[src/rtl/wb_pkg.sv]
// Shared Wishbone/SRAM definitions: slave FSM states,
// default SRAM timing and memory-map constants.
package wb_pkg;

  typedef enum logic [2:0] {
    S_IDLE,
    S_READ,
    S_WR_SETUP,
    S_WR_PULSE,
    S_WR_HOLD,
    S_DONE,
    S_ERROR
  } wb_state_e;

  localparam int          DEF_READ_WAIT  = 2;
  localparam int          DEF_WRITE_WAIT = 2;
  localparam logic [31:0] SRAM_BASE      = 32'h8000_0000;

endpackage

[src/rtl/wb_sram_slave.sv]
// Wishbone B4 classic slave driving a 32-bit async SRAM bank.
// Every output is registered from the next-state decode.
module wb_sram_slave
  import wb_pkg::*;
#(
  parameter int          ADDR_W     = 20,
  parameter logic [31:0] BASE_ADDR  = SRAM_BASE,
  parameter int          READ_WAIT  = DEF_READ_WAIT,
  parameter int          WRITE_WAIT = DEF_WRITE_WAIT
) (
  input  logic              clk,
  input  logic              rst,
  input  logic              wb_cyc_i,
  input  logic              wb_stb_i,
  input  logic [31:0]       wb_adr_i,
  input  logic [31:0]       wb_dat_i,
  input  logic              wb_we_i,
  input  logic [3:0]        wb_sel_i,
  output logic [31:0]       wb_dat_o,
  output logic              wb_ack_o,
  output logic              wb_err_o,
  output logic              wb_rty_o,
  output logic [ADDR_W-1:0] sram_addr,
  output logic [31:0]       sram_data_o,
  input  logic [31:0]       sram_data_i,
  output logic              sram_data_oe,
  output logic              sram_ce_n,
  output logic              sram_oe_n,
  output logic              sram_we_n,
  output logic [3:0]        sram_be_n
);

  localparam int MAXW = (READ_WAIT > WRITE_WAIT) ?
                        READ_WAIT : WRITE_WAIT;
  localparam int CW   = $clog2(MAXW + 1);

  wb_state_e state_q, state_d;
  logic [CW-1:0] cnt_q, cnt_d;
  logic          abort_q, abort_d;
  logic [3:0]    sel_q, sel_d;
  logic          req, hit, take;
  logic          rd_d, wr_d;

  assign wb_rty_o = 1'b0;
  assign req  = wb_cyc_i & wb_stb_i;
  assign hit  = ((wb_adr_i - BASE_ADDR) >> (ADDR_W + 2)) == 32'd0;
  assign take = (state_q == S_IDLE) & req & hit & (wb_sel_i != 4'h0);
  assign sel_d = (state_q == S_IDLE) ? wb_sel_i : sel_q;
  assign rd_d = (state_d == S_READ);
  assign wr_d = (state_d == S_WR_SETUP) | (state_d == S_WR_PULSE) |
                (state_d == S_WR_HOLD);

  always_comb begin
    state_d = state_q;
    cnt_d   = cnt_q;
    abort_d = abort_q;
    unique case (state_q)
      S_IDLE: begin
        if (req) begin
          abort_d = 1'b0;
          if (!hit) begin
            state_d = S_ERROR;
          end else if (wb_sel_i == 4'h0) begin
            state_d = S_DONE;
          end else if (wb_we_i) begin
            state_d = S_WR_SETUP;
          end else begin
            state_d = S_READ;
            cnt_d   = CW'(READ_WAIT - 1);
          end
        end
      end
      S_READ: begin
        if (!wb_cyc_i) begin
          state_d = S_IDLE;
        end else if (cnt_q == '0) begin
          state_d = S_DONE;
        end else begin
          cnt_d = cnt_q - 1'b1;
        end
      end
      S_WR_SETUP: begin
        if (!wb_cyc_i) abort_d = 1'b1;
        state_d = S_WR_PULSE;
        cnt_d   = CW'(WRITE_WAIT - 1);
      end
      S_WR_PULSE: begin
        if (!wb_cyc_i) abort_d = 1'b1;
        if (cnt_q == '0) begin
          state_d = S_WR_HOLD;
        end else begin
          cnt_d = cnt_q - 1'b1;
        end
      end
      // an abort seen anywhere in the write still completes the hold
      S_WR_HOLD: begin
        state_d = (abort_q || !wb_cyc_i) ? S_IDLE : S_DONE;
      end
      S_DONE:  state_d = S_IDLE;
      S_ERROR: state_d = S_IDLE;
      default: state_d = S_IDLE;
    endcase
  end

  always_ff @(posedge clk) begin
    if (rst) begin
      state_q      <= S_IDLE;
      cnt_q        <= '0;
      abort_q      <= 1'b0;
      sel_q        <= 4'h0;
      wb_dat_o     <= 32'h0;
      wb_ack_o     <= 1'b0;
      wb_err_o     <= 1'b0;
      sram_addr    <= '0;
      sram_data_o  <= 32'h0;
      sram_data_oe <= 1'b0;
      sram_ce_n    <= 1'b1;
      sram_oe_n    <= 1'b1;
      sram_we_n    <= 1'b1;
      sram_be_n    <= 4'hF;
    end else begin
      state_q <= state_d;
      cnt_q   <= cnt_d;
      abort_q <= abort_d;
      if (take) begin
        sel_q       <= wb_sel_i;
        sram_addr   <= wb_adr_i[ADDR_W+1:2];
        sram_data_o <= wb_dat_i;
      end
      if (state_q == S_READ && state_d == S_DONE)
        wb_dat_o <= sram_data_i;
      wb_ack_o     <= (state_d == S_DONE);
      wb_err_o     <= (state_d == S_ERROR);
      sram_ce_n    <= !(rd_d | wr_d);
      sram_oe_n    <= !rd_d;
      sram_we_n    <= (state_d != S_WR_PULSE);
      sram_data_oe <= wr_d;
      if (rd_d)      sram_be_n <= 4'h0;
      else if (wr_d) sram_be_n <= ~sel_d;
      else           sram_be_n <= 4'hF;
    end
  end

endmodule

[config.mk]
export PLATFORM = ihp-sg13g2
export DESIGN_NAME = wb_sram_slave
export DESIGN_NICKNAME = d
export VERILOG_FILES = /design/src/rtl/wb_pkg.sv /design/src/rtl/wb_sram_slave.sv
export SDC_FILE = /design/constraint.sdc
export NUM_CORES = 1
export LEC_CHECK = 0
export ABC_AREA = 0
export BUFFER_PORTS_ARGS = -buffer_cell sg13g2_buf_4
export CORE_MARGIN = 22
export CORE_UTILIZATION = 45
export CTS_BUF_LIST = sg13g2_buf_16
export CTS_CLUSTER_SIZE = 7
export DETAILED_ROUTE_END_ITERATION = 10
export PLACE_DENSITY = 0.82
export SETUP_SLACK_MARGIN = 0.02
export SYNTH_ARGS = -nofsm -noshare
export SYNTH_HDL_FRONTEND = slang
export SYNTH_SLANG_ARGS = --single-unit
export TNS_END_PERCENT = 1
[constraint.sdc]
create_clock -name clk -period 1.76 [get_ports clk]
set_input_delay 0.088 -clock clk [delete_from_list [all_inputs] [get_ports clk]]
set_output_delay 0.088 -clock clk [all_outputs]
set_load 0.01 [all_outputs]
==> summary.md <==
| Metric | Value |
|---|---|
| Status | `finished with violations` |
| Violated checks | `fanout limit` |
| # Post-CTS Setup Buffers | `0` |
| Final Max Slew Viols | `0` |
| Area contributors post-synth | `dfrbpq_1, nand2_1, a21oi_1` |
| Non-Filler Instances | `821` |
| Hold Vio Cnt, Final | `0` |
| H-tree Lvls | `4` |
| Mapped Area | `0.00836 mm2` |
| Rel. slew slack | `89.6%` |
| Antenna violations before repair | `0` |
| ANT nets after route | `0` |
| Critical Path AT | `1.55 ns` |
| Period utilisation layout | `84.0%` |
| Overflow after GRT | `0` |
| TritonCTS Buffers | `17` |
| Fin crit period | `1.48 ns` |
| Startpoint Class | `flip-flop` |
| Wire length per cell | `24.9 um` |
| Final setup TNS | `0 ns` |
| Max Used Layer | `Metal5` |
| Vias | `4150` |
| Post-CTS sizing | `0` |
| # DRC | `0` |
| Placer Congestion | `0.604` |
| Input/output buffers | `196` |
| Number of synthesized register bits | `104` |
| Worst R2R Path Depth | `8` |
| FMAX | `677 MHz` |
| Synthesized instance count | `482` |
| Initial Util | `46.5%` |
| CTS sink cnt | `104` |
| Cell area after layout | `0.0127 mm2` |
| Post-synth top area share | `60.9%` |
| Die X-Extent | `180 um` |
| Simple logic cell fraction of the synthesized area | `21.4%` |
| Vias in the first global route | `4442` |
| CP max FO | `8` |
| WL Metal4 | `506 um` |
| Ratio of cells with drive above 1 in the final layout | `27.2%` |
| Detail-routed via count per cell | `5.05` |
| Kind of critical path | `reg -> reg` |
| Post-CTS Hold Buffers | `0` |
| Pwr/cell area | `448 mW/mm2` |
| Setup Skew | `0.00359 ns` |
| Clock root buffer | `buf_16` |
| CTS clk-pin slew, worst paths | `0.03 ns` |
| Fill cell count | `825` |
| Pin count of the biggest net entering global routing | `17` |
| Cell count of the worst hold path | `3` |
| Worst skew pair latency | `0.21 ns` |
| Worst-margin pin slew | `0.260 ns` |
| Crit path buf inv count | `3` |
| Largest family of logic cells by synthesized area | `simple AND/OR/NAND/NOR gates` |
| Row count | `35` |
| TritonCTS clock tree | `built` |
| Worst path slowest cell | `dfrbpq_1` |
| Final setup vio count | `0` |
| WP data required | `1.83 ns` |
| CP Depth | `8` |
| Hold path startpoint | `sram_data_i[12]` |
| Post-synthesis compound-gate area fraction | `12.4%` |
| CP Cell Sequence | `nor3_2 > nand3_1 > nor2_2 > buf_8 > buf_2 > buf_1 > nand2_1 > a21oi_1` |
| Total GRT Usage | `8.60%` |
| VDD IR max | `11.6 mV` |
| Unique masters post-synth | `28` |
| Yosys top cell by area | `dfrbpq_1` |
| Pre-CTS setup slack | `0.219 ns` |
| Post-synthesis sequential area ratio | `60.9%` |
| Dpl cells | `796` |
| Core ar. | `0.0180 mm2` |
| Max Cap Violations | `0` |
| DRT Wirelength | `20400 um` |
| R2r startpoint | `state_q[1]` |
| # Taps | `0` |
| Commonest cells after routing, fill and taps aside | `buf_4, nand2_1, dfrbpq_1, tiehi, a21oi_1` |
| WL Metal3 | `8500 um` |
| Pre-antenna DRT Iters | `4` |
| Dpl hpwl | `17100 um` |
| P_leak | `432 nW` |
| Initial drt markers | `151` |
| Max-fanout violation count | `1` |
| Commonest non-fill, non-tap cell in the layout | `buf_4` |
| HP Class | `in -> reg` |
| RSZ-0062 raised after global routing | `false` |
| Xor-xnor portion of the synthesized cell area | `0%` |
| Layout Area Growth over Synthesis | `52.3%` |
| Die H | `180 um` |
| First-pass GRT wire length | `31800 um` |
| Multiplexer share of the synthesized area | `0%` |
| R2r endpoint | `sram_data_o[19]` |
| Crit end category | `flip-flop` |
| IO Pins | `200` |
| Top delay family on crit path | `simple AND/OR/NAND/NOR gates` |
| Worst path max stage delay | `0.22 ns` |
| Die footprint | `0.0325 mm2` |
| Post-layout worst setup margin | `0.282 ns` |
| Wl on Metal2 | `11400 um` |
| Area of placed instances | `0.0119 mm2` |
| NumNets Final | `920` |
| Clock tree buffer depth | `2` |
| Synth Warn # | `1` |
| Avg Synthesized Cell Area | `17.3 um2` |
| Final core utilization | `70.9%` |
| Worst Hold End | `wb_dat_o[12]` |
| Antenna Cells | `0` |
| Reg2reg setup slack | `0.28 ns` |
metal layers:
| metal | up-vias | track usage [%] |
|---|---|---|
| Metal4 | 2 | 0 |
| Metal5 | - | 0 |
| Metal3 | 61 | 12.7 |
| Metal1 | 2244 | - |
| Metal2 | 1843 | 22.8 |
cell usage after synthesis:
| master | count |
|---|---|
| a21o_1 | 1 |
| a21oi_1 | 94 |
| a221oi_1 | 1 |
| a22oi_1 | 3 |
| and2_1 | 6 |
| and3_1 | 3 |
| buf_1 | 20 |
| buf_2 | 2 |
| buf_4 | 2 |
| buf_8 | 9 |
| dfrbpq_1 | 104 |
| inv_1 | 3 |
| nand2_1 | 179 |
| nand2b_1 | 4 |
| nand3_1 | 11 |
| nand3b_1 | 1 |
| nand4_1 | 1 |
| nor2_1 | 7 |
| nor2_2 | 1 |
| nor2b_1 | 4 |
| nor3_1 | 3 |
| nor3_2 | 2 |
| nor4_2 | 2 |
| o21ai_1 | 14 |
| or2_1 | 1 |
| or4_1 | 2 |
| tiehi | 1 |
| tielo | 1 |
where the power goes:
group | total (mW) | switching, mW | internal, mW
clock | 2.10 | 0.691 | 1.41
combinational | 0.347 | 0.164 | 0.183
sequential | 3.26 | 0.0172 | 3.24
flip-flops by register name, indices dropped and copies added (netlist names), 2 cells and up:
register     flops
cnt_q            2
sram_be_n        4
wb_dat_o        32
sel_q            4
sram_addr       20
state_q          3
sram_data_o     32
area by class of cell:
class	count	area (um2)	share of cell area, %
clock inverter	8	43.5	0.342
clock buffer	17	771	6.05
sequential	104	5090	40.0
multi-input combinational	340	2830	22.2
timing repair buffer	244	3220	25.3
inverter	3	16.3	0.128
tie	105	762	5.98
worst reg2reg max path, stage by stage (launching register included):
cell and delay [ns]:
dfrbpq_1 0.22, nor3_2 0.14, nand3_1 0.19, nor2_2 0.20
buf_8 0.14, buf_2 0.10, buf_1 0.16, nand2_1 0.10
a21oi_1 0.08
stage by stage:
step           hold slack (ns)  total power [mW]
2_1_floorplan            0.194              3.42
3_3_place_gp             0.255              3.62
3_5_place_dp             0.259              3.63
4_1_cts                 0.0201              5.74
5_1_grt                 0.0282              5.85
6_report                0.0415              5.71
how the worst max path moves through the flow:
stage,start,to,slack (ns)
global route,state_q[1],sram_data_o[18],0.12
floorplan,state_q[0],sram_addr[0],0.69
global placement,wb_adr_i[26],sram_addr[14],0.38
detailed placement,wb_adr_i[25],sram_data_o[19],0.22
CTS,state_q[1],sram_data_o[19],0.25
finish,state_q[1],sram_data_o[19],0.28
cells by family (layout without fill, tap and decap cells):
kind of cell,count (synthesis),count (layout)
other cells,2,105
simple gates,227,227
buf+inv,36,272
compound gates,113,113
flops,104,104
(Power assumes the default switching activity.)
